[src/rtl/controller_pkg.sv]
// Shared controller definitions: transfer length width and the TX byte
// unpacker state encoding, plus the byte-lane select used by the unpacker.
package controller_pkg;

  // Width of the HCI data_length field, shared with the flow FSM.
  localparam int unsigned DATA_LEN_WIDTH = 16;

  typedef enum logic [1:0] {
    TX_UNPACK_IDLE  = 2'd0,
    TX_UNPACK_FETCH = 2'd1,
    TX_UNPACK_EMIT  = 2'd2,
    TX_UNPACK_DONE  = 2'd3
  } tx_unpack_state_e;

  // 4:1 byte-lane mux over a little-endian 32-bit word.
  function automatic logic [7:0] tx_select_byte(input logic [31:0] word,
                                                input logic [1:0]  idx);
    logic [7:0] sel;
    case (idx)
      2'd0:    sel = word[7:0];
      2'd1:    sel = word[15:8];
      2'd2:    sel = word[23:16];
      default: sel = word[31:24];
    endcase
    return sel;
  endfunction

endpackage

[src/rtl/i3c_tx_byte_unpacker.sv]
// Splits 32-bit little-endian TX queue words into a byte stream for the
// I3C controller. One private-write transfer at a time; pops exactly
// ceil(len/4) words, discarding unused upper bytes of the final word.
module i3c_tx_byte_unpacker
  import controller_pkg::*;
#(
  parameter int unsigned TxDataWidth = 32,
  parameter int unsigned LenWidth    = DATA_LEN_WIDTH
) (
  input  logic                   clk_i,
  input  logic                   rst_ni,
  input  logic                   start_i,
  input  logic [LenWidth-1:0]    data_len_i,
  input  logic                   abort_i,
  output logic                   busy_o,
  output logic                   done_o,
  output logic                   aborted_o,
  output logic [LenWidth-1:0]    bytes_sent_o,
  input  logic                   tx_queue_rvalid_i,
  output logic                   tx_queue_rready_o,
  input  logic [TxDataWidth-1:0] tx_queue_rdata_i,
  output logic                   byte_valid_o,
  input  logic                   byte_ready_i,
  output logic [7:0]             byte_o,
  output logic                   byte_last_o
);

  localparam logic [LenWidth-1:0] LenOne  = LenWidth'(1);
  localparam logic [LenWidth-1:0] LenZero = LenWidth'(0);

  tx_unpack_state_e     state_q, state_d;
  logic [LenWidth-1:0]  remaining_q, remaining_d;
  logic [LenWidth-1:0]  bytes_sent_q, bytes_sent_d;
  logic [1:0]           idx_q, idx_d;
  logic [TxDataWidth-1:0] word_q, word_d;
  logic                 busy_q, busy_d;
  logic                 done_q, done_d;
  logic                 aborted_q, aborted_d;
  logic                 byte_valid_q, byte_valid_d;
  logic [7:0]           byte_q, byte_d;
  logic                 byte_last_q, byte_last_d;
  logic                 byte_hs;

  // A byte moves whenever we are presenting one and downstream takes it.
  assign byte_hs = (state_q == TX_UNPACK_EMIT) && byte_ready_i;

  // Next-state, counter and registered-output computation.
  always_comb begin
    state_d      = state_q;
    remaining_d  = remaining_q;
    bytes_sent_d = bytes_sent_q;
    idx_d        = idx_q;
    word_d       = word_q;
    aborted_d    = 1'b0;

    case (state_q)
      TX_UNPACK_IDLE: begin
        if (start_i) begin
          remaining_d  = data_len_i;
          bytes_sent_d = LenZero;
          if (data_len_i == LenZero) begin
            state_d = TX_UNPACK_DONE;
          end else begin
            state_d = TX_UNPACK_FETCH;
          end
        end else begin
          state_d = TX_UNPACK_IDLE;
        end
      end
      TX_UNPACK_FETCH: begin
        if (tx_queue_rvalid_i) begin
          word_d  = tx_queue_rdata_i;
          idx_d   = 2'd0;
          state_d = TX_UNPACK_EMIT;
        end else begin
          state_d = TX_UNPACK_FETCH;
        end
      end
      TX_UNPACK_EMIT: begin
        if (byte_hs) begin
          remaining_d  = remaining_q - LenOne;
          bytes_sent_d = bytes_sent_q + LenOne;
          idx_d        = idx_q + 2'd1;
          if (remaining_q == LenOne) begin
            state_d = TX_UNPACK_DONE;
          end else if (idx_q == 2'd3) begin
            state_d = TX_UNPACK_FETCH;
          end else begin
            state_d = TX_UNPACK_EMIT;
          end
        end else begin
          state_d = TX_UNPACK_EMIT;
        end
      end
      TX_UNPACK_DONE: begin
        state_d = TX_UNPACK_IDLE;
      end
      default: begin
        state_d = TX_UNPACK_IDLE;
      end
    endcase

    // Abort overrides any transition out of an active state; the byte
    // counter update above is kept so a same-cycle handshake still counts.
    if (abort_i && (state_q != TX_UNPACK_IDLE)) begin
      state_d   = TX_UNPACK_IDLE;
      aborted_d = 1'b1;
    end else begin
      aborted_d = 1'b0;
    end

    busy_d       = (state_d != TX_UNPACK_IDLE);
    done_d       = (state_d == TX_UNPACK_DONE);
    byte_valid_d = (state_d == TX_UNPACK_EMIT);
    if (state_d == TX_UNPACK_EMIT) begin
      byte_d      = tx_select_byte(word_d[31:0], idx_d);
      byte_last_d = (remaining_d == LenOne);
    end else begin
      byte_d      = 8'h00;
      byte_last_d = 1'b0;
    end
  end

  // State, counters, word holding register and registered outputs.
  always_ff @(posedge clk_i or negedge rst_ni) begin
    if (!rst_ni) begin
      state_q      <= TX_UNPACK_IDLE;
      remaining_q  <= LenZero;
      bytes_sent_q <= LenZero;
      idx_q        <= 2'd0;
      word_q       <= {TxDataWidth{1'b0}};
      busy_q       <= 1'b0;
      done_q       <= 1'b0;
      aborted_q    <= 1'b0;
      byte_valid_q <= 1'b0;
      byte_q       <= 8'h00;
      byte_last_q  <= 1'b0;
    end else begin
      state_q      <= state_d;
      remaining_q  <= remaining_d;
      bytes_sent_q <= bytes_sent_d;
      idx_q        <= idx_d;
      word_q       <= word_d;
      busy_q       <= busy_d;
      done_q       <= done_d;
      aborted_q    <= aborted_d;
      byte_valid_q <= byte_valid_d;
      byte_q       <= byte_d;
      byte_last_q  <= byte_last_d;
    end
  end

  // Pop strobe depends on state only, never on rvalid.
  assign tx_queue_rready_o = (state_q == TX_UNPACK_FETCH);
  assign busy_o            = busy_q;
  // An abort landing in DONE suppresses the completion pulse.
  assign done_o            = done_q & ~abort_i;
  assign aborted_o         = aborted_q;
  assign bytes_sent_o      = bytes_sent_q;
  assign byte_valid_o      = byte_valid_q;
  assign byte_o            = byte_q;
  assign byte_last_o       = byte_last_q;

endmodule

[config.mk]
export PLATFORM = asap7
export DESIGN_NAME = i3c_tx_byte_unpacker
export DESIGN_NICKNAME = d
export VERILOG_FILES = /design/src/rtl/controller_pkg.sv /design/src/rtl/i3c_tx_byte_unpacker.sv
export SDC_FILE = /design/constraint.sdc
export NUM_CORES = 1
export LEC_CHECK = 0
export BUFFER_PORTS_ARGS = -buffer_cell BUFx4_ASAP7_75t_R
export CAP_MARGIN = 0
export CORE_ASPECT_RATIO = 0.9
export CORE_MARGIN = 2.5
export CORE_UTILIZATION = 55
export CORNER = TC
export CTS_CLUSTER_SIZE = 12
export DETAILED_ROUTE_END_ITERATION = 12
export HOLD_SLACK_MARGIN = 8.0
export PLACE_DENSITY = 0.87
export SYNTH_ARGS = -nofsm -noshare
export SYNTH_HDL_FRONTEND = slang
export SYNTH_SLANG_ARGS = --single-unit
export TNS_END_PERCENT = 10
[constraint.sdc]
# times in ps, capacitances in fF
create_clock -name clk_i -period 879 [get_ports clk_i]
set_input_delay 43.95 -clock clk_i [delete_from_list [all_inputs] [get_ports clk_i]]
set_output_delay 43.95 -clock clk_i [all_outputs]
set_load 2 [all_outputs]
==> results.md, run 1 <==
* Reg2Reg Depth at 9
* R2r startpoint: state_q[1]
* Clock Skew at slightly below 6 ps
* Initial Util at 0.579
* Syn. warnings at 1
* Worst path cell trace: INVx2 > OR3x1 > BUFx3 > AND3x1 > AOI21x1 > INVx1 > OR3x1 > AO22x1 > OA211x2
* Hold Path Class: in2async
* Cell mode on critical path: OR3x1
* DRT Pass-1 Iters at 4
* Final worst path period share at 0.612
* Worst setup SP type: flip-flop
* Placed Cells at 639
* Post-synth cell types at 35
* Via count at 4681
* DRT Wirelength at 1420 um
* Hold buffers post-CTS at 4
* Share of flip-flops with an asynchronous set or reset at 1.00
* Leak at 56.3 nW
* Highest-delay cell along the critical path: DFFASRHQNx1
* Share of cells above drive strength 1 at 0.353
* GR Util All Layers at 0.0681
* CP required at ~940 ps
* Rows at 36
* Highest clock rate at 1860 MHz
* Register area share after synthesis at 0.486
* Internal reg-to-reg setup slack at 341 ps
* CTS tree: done
* Final hold slack at 0.244 ps
* Clock buffer depth at 2
* Vias per cell at roughly 6.9
* Cell with the most instances after synthesis: DFFASRHQNx1
* Synth area leaders: DFFASRHQNx1 (49%), OA21x2 (6.9%), NAND2x1 (6.6%)
* Final #Nets at between 600 and 700
* Die Wd at between 15 and 20 um
* Worst stage delay on the critical path at roughly 130 ps
* CTS resizes at 0
* H-Tree Depth at 3
* Synthesized area at approximately 63 sq um
* Final Max Tran Viols at 0
* CP Class: reg2reg
* RSZ-0062 raised after global routing: false
* Synthesis-stage register bit count at 81
* Max VDD drop at 2.52 mV
* Post-Route Utilization at 0.723
* Cell count after synthesis at 426
* Post-Layout Cell Count at 678
* Die Y at 15.2 um
* Hold Fails Final Rpt at 0
* Largest net degree at the start of global routing at 82
* Num CTS Buffers at 9
* Crit Path Max Fanout at ~70
* Design Power at 0.473 mW
* Pwr per Cell Area at 5990 nW/um^2
* Ys flop type: DFFASRHQNx1
* Post-synth top cells: DFFASRHQNx1 (81), INVx1 (54), NAND2x1 (48)
* Clk sink count at 81
* Post CTS Setup Buffer Count at 0
* Post-detail-place hpwl at between 1000 and 1500 um
* Die Area at 247 sq um
* Port bufs at 83
* Rel. slew slack at 0.306
* ANT cells at 0
* Final Wtd Congestion at 0.555
* Grt ovf at 0
* Per-cell routed wire length at ~2.1 um
* Tmin final at ~540 ps
* Syn-to-layout area delta at 24.9%
* Skew-Pair Late Insertion Delay at 66 ps
* Initial DRC Count at 116
* Antenna viol nets, final at 0
* CTS clk-pin slew, worst paths at between 20 and 30 ps
* Synthesized area per cell at between 0.1 and 0.15 sq um
* Outcome: completed
* Final setup fails at 0
* Worst Path Arrival at between 500 and 600 ps
* First-pass GRT wire length at around 2200 um
* Number of global-route vias before repair at 4193
* Yosys top cell by area: DFFASRHQNx1
* Io pins at 84
* Core area at 109 sq um
* Root Driver: BUFx4
* DRC violations left at 0
* Worst Setup End Kind: flip-flop
* Tightest Pin Transition at 222 ps
* Setup TNS at 0 ps
* Max-cap violations at 0
* Synth top area share at 0.486
* Worst R2R End: byte_o[7]
[report_power, final]
part | total, mW | internal [mW] | switching [mW]
clock network | 0.0707 | 0.0326 | 0.0381
registers | 0.191 | 0.156 | 0.0341
logic | 0.212 | 0.108 | 0.104
[per-stage QoR]
step                cell area (sq um)  setup WS (ps)
finish                           78.9            341
global route                     78.9            319
CTS                              77.4            341
detailed placement               75.4            347
global placement                 75.4            360
floorplan                        66.7            518
[cells by family (layout without fill, tap and decap cells)]
family                    after synthesis  after routing  synth area share
and+or+nand+nor                       147            147             0.215
buffers and inverters                  78            178            0.0688
other                                   1             81          0.000693
AOI/OAI and AO/OA                     110            110             0.206
xor gates and xnor gates                9              9            0.0233
DFF                                    81             81             0.486
[state kept, by name (all words and copies together) (netlist names)]
signal,cells
remaining_q,16
aborted_o,1
done_q,1
word_q,32
byte_o,8
busy_o,1
byte_last_o,1
idx_q,2
bytes_sent_o,16
byte_valid_o,1
state_q,2
[layer usage]
metal  vias to the layer above  track usage  routed length (um)
M1                        1735            -                   -
M2                        2478        0.151                 467
M5                           0       0.0292                  94
M6                           0            0                   0
M3                         397        0.123                 649
M4                          71       0.0322                 209
M7                           -            0                   0
[cell type report]
class / count / area (sq um)
flip-flops and latches: 81 / 30.7
inverters: 55 / 2.42
clock inverters: 3 / 0.277
clock buffers: 12 / 1.47
multi-input cells: 266 / 28.1
fillers: 539 / 30.3
tie cells: 81 / 3.54
repair buffers: 108 / 10.3
well taps: 72 / 2.10
[worst max-delay path, delay by kind of cell (launching register included)]
kind	cells	cell delay, ps
simple gates	3	128
compound gates	3	83
buf+inv	3	180
flops	1	133
[how the worst max path moves through the flow]
stage,start,end,slack [ps],cells past startpoint
3_3_place_gp,state_q[1],byte_o[1],360,9
6_report,state_q[1],byte_o[7],341,9
3_5_place_dp,state_q[1],byte_o[7],347,9
2_1_floorplan,state_q[1],bytes_sent_o[13],518,9
4_1_cts,state_q[1],byte_o[7],341,9
5_1_grt,state_q[1],byte_o[7],319,9
[cell usage in the layout, fill, tap and decap left out, drive strengths merged]
master     count
AND5           4
OR3           16
OR4            6
XNOR2          9
OA31           1
AO21          11
AOI21          6
AND3          23
AO221          6
OA211         11
OA21          43
AOI221         5
AO22           2
OAI21         12
AOI211         4
OA22           1
AO31           1
AND4          11
AOI22          1
AO32           6
AND2          20
NAND3          1
INV           58
NAND2         48
DFFASRHQN     81
TIEHI         81
OR2            6
OR5            5
NOR2           7
BUF          120
Power figures use the tool's default switching activity.
==> run 2: changes to the inputs <==
- ABC_AREA: default -> 1
- CORE_UTILIZATION: 55 -> 52
- PLACE_DENSITY: 0.87 -> 0.85
- clock period: 879 -> 469 ps (I/O delays scaled with it)
==> results.md, run 2 <==
* Outcome: completed (unchanged)
* Final Wtd Congestion at 0.552 (was 0.555)
* Pwr per Cell Area at 11200 nW/um^2 (was 5990 nW/um^2)
* Post-Route Utilization at 0.690 (was 0.723)
* Die Area at 276 sq um (was 247 sq um)
* Synth area leaders: DFFASRHQNx1 (44%), NAND2x1 (9.1%), NOR2x1 (6.8%) (was DFFASRHQNx1 (49%), OA21x2 (6.9%), NAND2x1 (6.6%))
* Clock power frac at 0.128 (was 0.150)
* M2 Wirelength at 529 um (was 467 um)
* Sw frac at 0.438 (was 0.373)
* Tightest Pin Transition at 248 ps (was 222 ps)
* GR Util All Layers at 0.0715 (was 0.0681)
* Setup TNS at 0 ps (unchanged)
* Hold Fails Final Rpt at 0 (unchanged)
* Rows at 40 (was 36)
* Synth top area share at 0.437 (was 0.486)
* CTS clk-pin slew, worst paths at 27 ps (about the same)
* Most frequent cells in the layout: BUFx4 (92), BUFx2 (82), DFFASRHQNx1 (81), TIEHIx1 (81), NAND2x1 (73) (was BUFx4 (92), DFFASRHQNx1 (81), TIEHIx1 (81), INVx1 (54), NAND2x1 (48))
* H-Tree Depth at 3 (unchanged)
* Via count at 5319 (was 4681)
* Post-route cell area at 90.9 sq um (was 78.9 sq um)
* Cell with the most instances after synthesis: DFFASRHQNx1 (unchanged)
* Die Wd at 17.3 um (was 16.3 um)
* RSZ-0062 raised after global routing: false (unchanged)
* Largest net degree at the start of global routing at 82 (unchanged)
* Core area at 132 sq um (was 109 sq um)
* Largest register FFs at 32 (unchanged)
* Per-cell routed wire length at 1.95 um (was 2.09 um)
* Most common cell after layout, fill and taps aside: BUFx4 (unchanged)
* First-pass GRT wire length at 2580 um (was 2180 um)
* Worst setup SP type: flip-flop (unchanged)
* Leak at 63.8 nW (was 56.3 nW)
* Setup WS pre-CTS at 52.8 ps (was 347 ps)
* Antenna viol nets, final at 0 (unchanged)
* Final worst path period share at 0.907 (was 0.612)
* M4 routed WL at 224 um (was 209 um)
* Syn. warnings at 1 (unchanged)
* Root Driver: BUFx4 (unchanged)
* Register area share after synthesis at 0.437 (was 0.486)
* Synthesized area at 70.3 sq um (was 63.2 sq um)
* DP Area at 83.0 sq um (was 75.4 sq um)
* CP Class: reg2reg (unchanged)
* Final Max Tran Viols at 0 (unchanged)
* Post-detail-place hpwl at 1210 um (was 1070 um)
* Skew-Pair Late Insertion Delay at 67 ps (was 66 ps)
* Post-synthesis xor/xnor area fraction at 0.00706 (was 0.0233)
* Share of cells above drive strength 1 at 0.357 (was 0.353)
* Synthesized area per cell at 0.141 sq um (was 0.148 sq um)
* Placed Cells at 729 (was 639)
* Vias per cell at 6.43 (was 6.90)
* Io pins at 84 (unchanged)
* Seq pwr share at 0.346 (was 0.403)
* Clk sink count at 81 (unchanged)
* Port bufs at 83 (unchanged)
* Max-cap violations at 0 (unchanged)
* Grt ovf at 0 (unchanged)
* Initial DRC Count at 103 (was 116)
* DRT Pass-1 Iters at 7 (was 4)
* Final #Nets at 796 (was 656)
* CTS tree: done (unchanged)
* Post CTS Setup Buffer Count at 0 (unchanged)
* Most flops, register: word_q (unchanged)
* Num CTS Buffers at 9 (unchanged)
* Clock buffer depth at 2 (unchanged)
* ANT cells at 0 (unchanged)
* Layout fillers at 606 (was 539)
* Die Y at 16.0 um (was 15.2 um)
* Largest family of logic cells by synthesized area: simple AND/OR/NAND/NOR gates (unchanged)
* Post-synth cell types at 36 (was 35)
* Highest clock rate at 2350 MHz (was 1860 MHz)
* Tmin final at 425 ps (was 538 ps)
* Worst setup margin at 43.7 ps (was 341 ps)
* Yosys top cell by area: DFFASRHQNx1 (unchanged)
* Adder-cell share of the synthesized area at 0 (unchanged)
* Internal power at 0.571 mW (was 0.297 mW)
* DRT Wirelength at 1610 um (was 1420 um)
* Share of flip-flops with an asynchronous set or reset at 1.00 (unchanged)
* WL M3 at 774 um (was 649 um)
* Number of global-route vias before repair at 5059 (was 4193)
* Rel. slew slack at 0.224 (was 0.306)
* Initial Util at 0.533 (was 0.579)
* Crit Path Max Fanout at 12 (was 68)
* Simple-Gate Fraction of Synth Area at 0.294 (was 0.215)
* Worst Setup End Kind: flip-flop (unchanged)
* Worst Path Arrival at 476 ps (was 596 ps)
* Hold Path Class: in2async (unchanged)
* Syn-to-layout area delta at 29.4% (was 24.9%)
* Clock Skew at 4.34 ps (was 5.77 ps)
* Switching power at 0.444 mW (was 0.176 mW)
* Ys flop type: DFFASRHQNx1 (unchanged)
* Post-Layout Cell Count at 827 (was 678)
* CP required at 519 ps (was 937 ps)
* Post-synth top cells: DFFASRHQNx1 (81), NAND2x1 (73), INVx1 (72) (was DFFASRHQNx1 (81), INVx1 (54), NAND2x1 (48))
* Max VDD drop at 3.52 mV (was 2.52 mV)
* Final setup fails at 0 (unchanged)
* Comb pwr share at 0.526 (was 0.447)
* Compound-Gate Fraction of Synth Area at 0.180 (was 0.206)
* Cell count after synthesis at 500 (was 426)
* Synthesis-stage register bit count at 81 (unchanged)
* DRC violations left at 0 (unchanged)
[run 2: final timing paths]
kind / from / to / slack (ps) / cells after the start
worst min-delay path: rst_ni / bytes_sent_o[8] / 4 / 3
worst max-delay path: state_q[0] / byte_o[7] / 44 / 8
min in group clk_i: byte_ready_i / remaining_q[3] / 13 / 4
max in group asynchronous: rst_ni / byte_last_o / 386 / 3
worst max register to register: state_q[0] / byte_o[7] / 44 / 8
worst min register to register: word_q[2] / word_q[2] / 67 / 2
[run 2: area by class of cell]
type / instances / area, sq um / share of cell area
Clock inverter: 6 / 0.816 / 0.00898
Sequential cell: 81 / 30.7 / 0.338
Clock buffer: 10 / 1.09 / 0.0120
Tie cell: 81 / 3.54 / 0.0390
Inverter: 82 / 3.82 / 0.0420
Tap cell: 80 / 2.33 / 0.0257
Timing Repair Buffer: 169 / 14.8 / 0.163
Multi-Input combinational cell: 318 / 33.8 / 0.372
[run 2: what timing repair did]
action | in CTS | in global routing
endpoints found under the setup margin | 0 | 0
hold buffers | 80 | 2
resized for setup | 0 | 0
endpoints found under the hold margin | 131 | 9
[run 2: worst max-delay path: stages (launching register included)]
cell	delay, ps
DFFASRHQNx1	111
NAND2x2	54
NOR2x2	45
AO21x1	41
NAND3x2	36
NOR2x2	30
INVx1	36
OA21x2	32
OA21x2	21
[run 2: cell families (layout without fill, tap and decap cells)]
logic type	Yosys count	after routing
and+or+nand+nor	201	201
xor gates and xnor gates	3	3
DFF	81	81
buffers and inverters	100	267
other	1	81
AOI/OAI and AO/OA	114	114
[run 2: power groups by stage]
stage	Combinational (mW)	Clock, mW	Sequential, mW
floorplan	0.459	0	0.342
global placement	0.511	0	0.354
detailed placement	0.518	0	0.356
CTS	0.530	0.131	0.350
global route	0.559	0.138	0.356
finish	0.534	0.130	0.351
[run 2: metrics by stage]
step	total power, mW	hold WS (ps)
final	1.02	3.71
after detailed placement	0.873	59.0
after global placement	0.865	58.2
after global routing	1.05	9.38
after CTS	1.01	8.75
after floorplan	0.801	2.29
[run 2: routing by layer]
metal  vias up  global-route usage  part of all wire
M2        2803               0.155              0.33
M6           0                   0                 0
M1        2002                   -                 -
M5           2              0.0262             0.050
M3         444               0.139              0.48
M7           -                   0                 0
M4          68              0.0287              0.14
==> run 3: changes to the inputs <==
- PLACE_DENSITY: 0.85 -> 0.78
==> results.md, run 3 (synthesis gave the netlist of run 2 again) <==
* Outcome: completed (unchanged)
* Tightest Pin Transition at 227 ps (was 248 ps)
* Hold Path Class: in2reg (was in2async)
* Worst setup SP type: flip-flop (unchanged)
* CP required at 517 ps (was 519 ps)
* DRC violations left at 0 (unchanged)
* Die Area at 276 sq um (unchanged)
* Post-detail-place hpwl at 1200 um (was 1210 um)
* Largest net degree at the start of global routing at 82 (unchanged)
* Clock buffer depth at 2 (unchanged)
* Internal power at 0.583 mW (was 0.571 mW)
* Vias per cell at 6.37 (was 6.43)
* Final Wtd Congestion at 0.556 (was 0.552)
* Port bufs at 83 (unchanged)
* DRT Pass-1 Iters at 4 (was 7)
* Worst Path Arrival at 476 ps (about the same)
* GR Util All Layers at 0.0697 (was 0.0715)
* CTS tree: done (unchanged)
* Most common cell after layout, fill and taps aside: BUFx4 (unchanged)
* Rows at 40 (unchanged)
* Share of cells above drive strength 1 at 0.357 (unchanged)
* Final #Nets at 796 (unchanged)
* Worst stage delay on the critical path at 111 ps (about the same)
* Most frequent cells in the layout: BUFx4 (92), BUFx2 (82), DFFASRHQNx1 (81), TIEHIx1 (81), NAND2x1 (73) (unchanged)
* CP Class: reg2reg (unchanged)
* M4 routed WL at 196 um (was 224 um)
* Final worst path period share at 0.912 (was 0.907)
* Pwr per Cell Area at 11200 nW/um^2 (about the same)
* Post-route cell area at 90.8 sq um (was 90.9 sq um)
* Max-cap violations at 0 (unchanged)
* Layout fillers at 653 (was 606)
* DRT Wirelength at 1570 um (was 1610 um)
* RSZ-0062 raised after global routing: false (unchanged)
* Via count at 5268 (was 5319)
* Io pins at 84 (unchanged)
* Sw frac at 0.425 (was 0.438)
* Crit-path leading delay family: simple AND/OR/NAND/NOR gates (unchanged)
* Syn-to-layout area delta at 29.2% (was 29.4%)
* Post CTS Setup Buffer Count at 0 (unchanged)
* Highest clock rate at 2340 MHz (was 2350 MHz)
* Root Driver: BUFx4 (unchanged)
* Hold Fails Final Rpt at 0 (unchanged)
* Core area at 132 sq um (unchanged)
* Switching power at 0.432 mW (was 0.444 mW)
* Highest-delay cell along the critical path: DFFASRHQNx1 (unchanged)
* Tmin final at 428 ps (was 425 ps)
* Comb pwr share at 0.522 (was 0.526)
* Worst Setup End Kind: flip-flop (unchanged)
* Num CTS Buffers at 9 (unchanged)
* R2r startpoint: state_q[0] (unchanged)
* WL M3 at 724 um (was 774 um)
* Clock power frac at 0.132 (was 0.128)
* M2 Wirelength at 567 um (was 529 um)
* Critical Path Source: state_q[0] (unchanged)
* Seq pwr share at 0.346 (about the same)
* Initial DRC Count at 124 (was 103)
* Clock Skew at 4.13 ps (was 4.34 ps)
* Grt ovf at 0 (unchanged)
* Setup TNS at 0 ps (unchanged)
* DP Area at 83.1 sq um (was 83.0 sq um)
* H-Tree Depth at 3 (unchanged)
* ANT cells at 0 (unchanged)
* Die Y at 16.0 um (unchanged)
* Final setup fails at 0 (unchanged)
* Final Max Tran Viols at 0 (unchanged)
* Most flops, register: word_q (unchanged)
* First-pass GRT wire length at 2540 um (was 2580 um)
* Number of global-route vias before repair at 5002 (was 5059)
* Worst hold start: data_len_i[7]
* WP buf/inv at 1 (unchanged)
* Worst path cell trace: NAND2x2 > NOR2x2 > AO21x1 > NAND3x2 > NOR2x2 > INVx1 > OA21x2 > OA21x2 (unchanged)
* Initial Util at 0.533 (unchanged)
* Leak at 64.0 nW (was 63.8 nW)
* Largest register FFs at 32 (unchanged)
* Crit Path Max Fanout at 12 (unchanged)
* Clk sink count at 81 (unchanged)
* Skew-Pair Late Insertion Delay at 65 ps (was 67 ps)
* CTS clk-pin slew, worst paths at 26 ps (was 27 ps)
* Final hold slack at 11.9 ps (was 3.71 ps)
* Rel. slew slack at 0.291 (was 0.224)
* Die Wd at 17.3 um (unchanged)
* Per-cell routed wire length at 1.89 um (was 1.95 um)
* Antenna viol nets, final at 0 (unchanged)
* Max VDD drop at 3.29 mV (was 3.52 mV)
[run 3: cell types whose count changed in the layout (fill, tap and decap cells not counted), sizes merged]
cell,delta
INV,-2
BUF,+3
CKINVDC,-1
[run 3: stage by stage]
step | setup slack [ps] | power, mW | cells | utilization
after global placement | 57.0 | 0.867 | 730 | 0.631
after global routing | 26.7 | 1.06 | 827 | 0.689
after floorplan | 125 | 0.801 | 580 | -
final | 41.4 | 1.01 | 827 | 0.689
after CTS | 45.0 | 1.02 | 824 | 0.687
after detailed placement | 50.9 | 0.874 | 730 | 0.631
[run 3: worst min-delay path, delay by kind of cell]
family	cells	cell delay, ps
AOI/OAI and AO/OA	1	25
buffers and inverters	2	32
and+or+nand+nor	1	14
[run 3: per-layer routing]
layer / vias to the layer above / track usage / share of wire
M2: 2838 / 0.159 / 0.36
M3: 363 / 0.128 / 0.46
M7: - / 0 / 0
M1: 2001 / - / -
M4: 66 / 0.0280 / 0.13
M5: 0 / 0.0278 / 0.050
M6: 0 / 0 / 0
[run 3: power by group through the flow]
stage               Combinational (mW)  Sequential, mW  Clock [mW]
floorplan                        0.459           0.342           0
global placement                 0.512           0.355           0
detailed placement               0.517           0.357           0
CTS                              0.530           0.351       0.135
global route                     0.559           0.356       0.142
finish                           0.530           0.351       0.134
[run 3: cell type report]
| cell class | instances | area, sq um | area share |
|---|---|---|---|
| Multi-Input combinational cell | 318 | 33.8 | 0.372 |
| Tie cell | 81 | 3.54 | 0.0390 |
| Clock buffer | 13 | 1.52 | 0.0167 |
| Tap cell | 80 | 2.33 | 0.0257 |
| Timing Repair Buffer | 169 | 14.8 | 0.163 |
| Sequential cell | 81 | 30.7 | 0.338 |
| Clock inverter | 3 | 0.277 | 0.00305 |
| Inverter | 82 | 3.82 | 0.0421 |
[run 3: what timing repair did]
item,in CTS,in global routing
hold endpoints to repair,128,20
gates resized for setup,0,0
hold buffers,78,3
[run 3: path summary, 6_finish.rpt]
check                      depth (start not counted)              end  slack, ps
min reg2reg                                        1   remaining_q[3]         67
max in group asynchronous                          3           busy_o        387
max reg2reg                                        8        byte_o[7]         41
max                                                8        byte_o[7]         41
min                                                4   remaining_q[7]         12
min in group asynchronous                          3  bytes_sent_o[5]         12
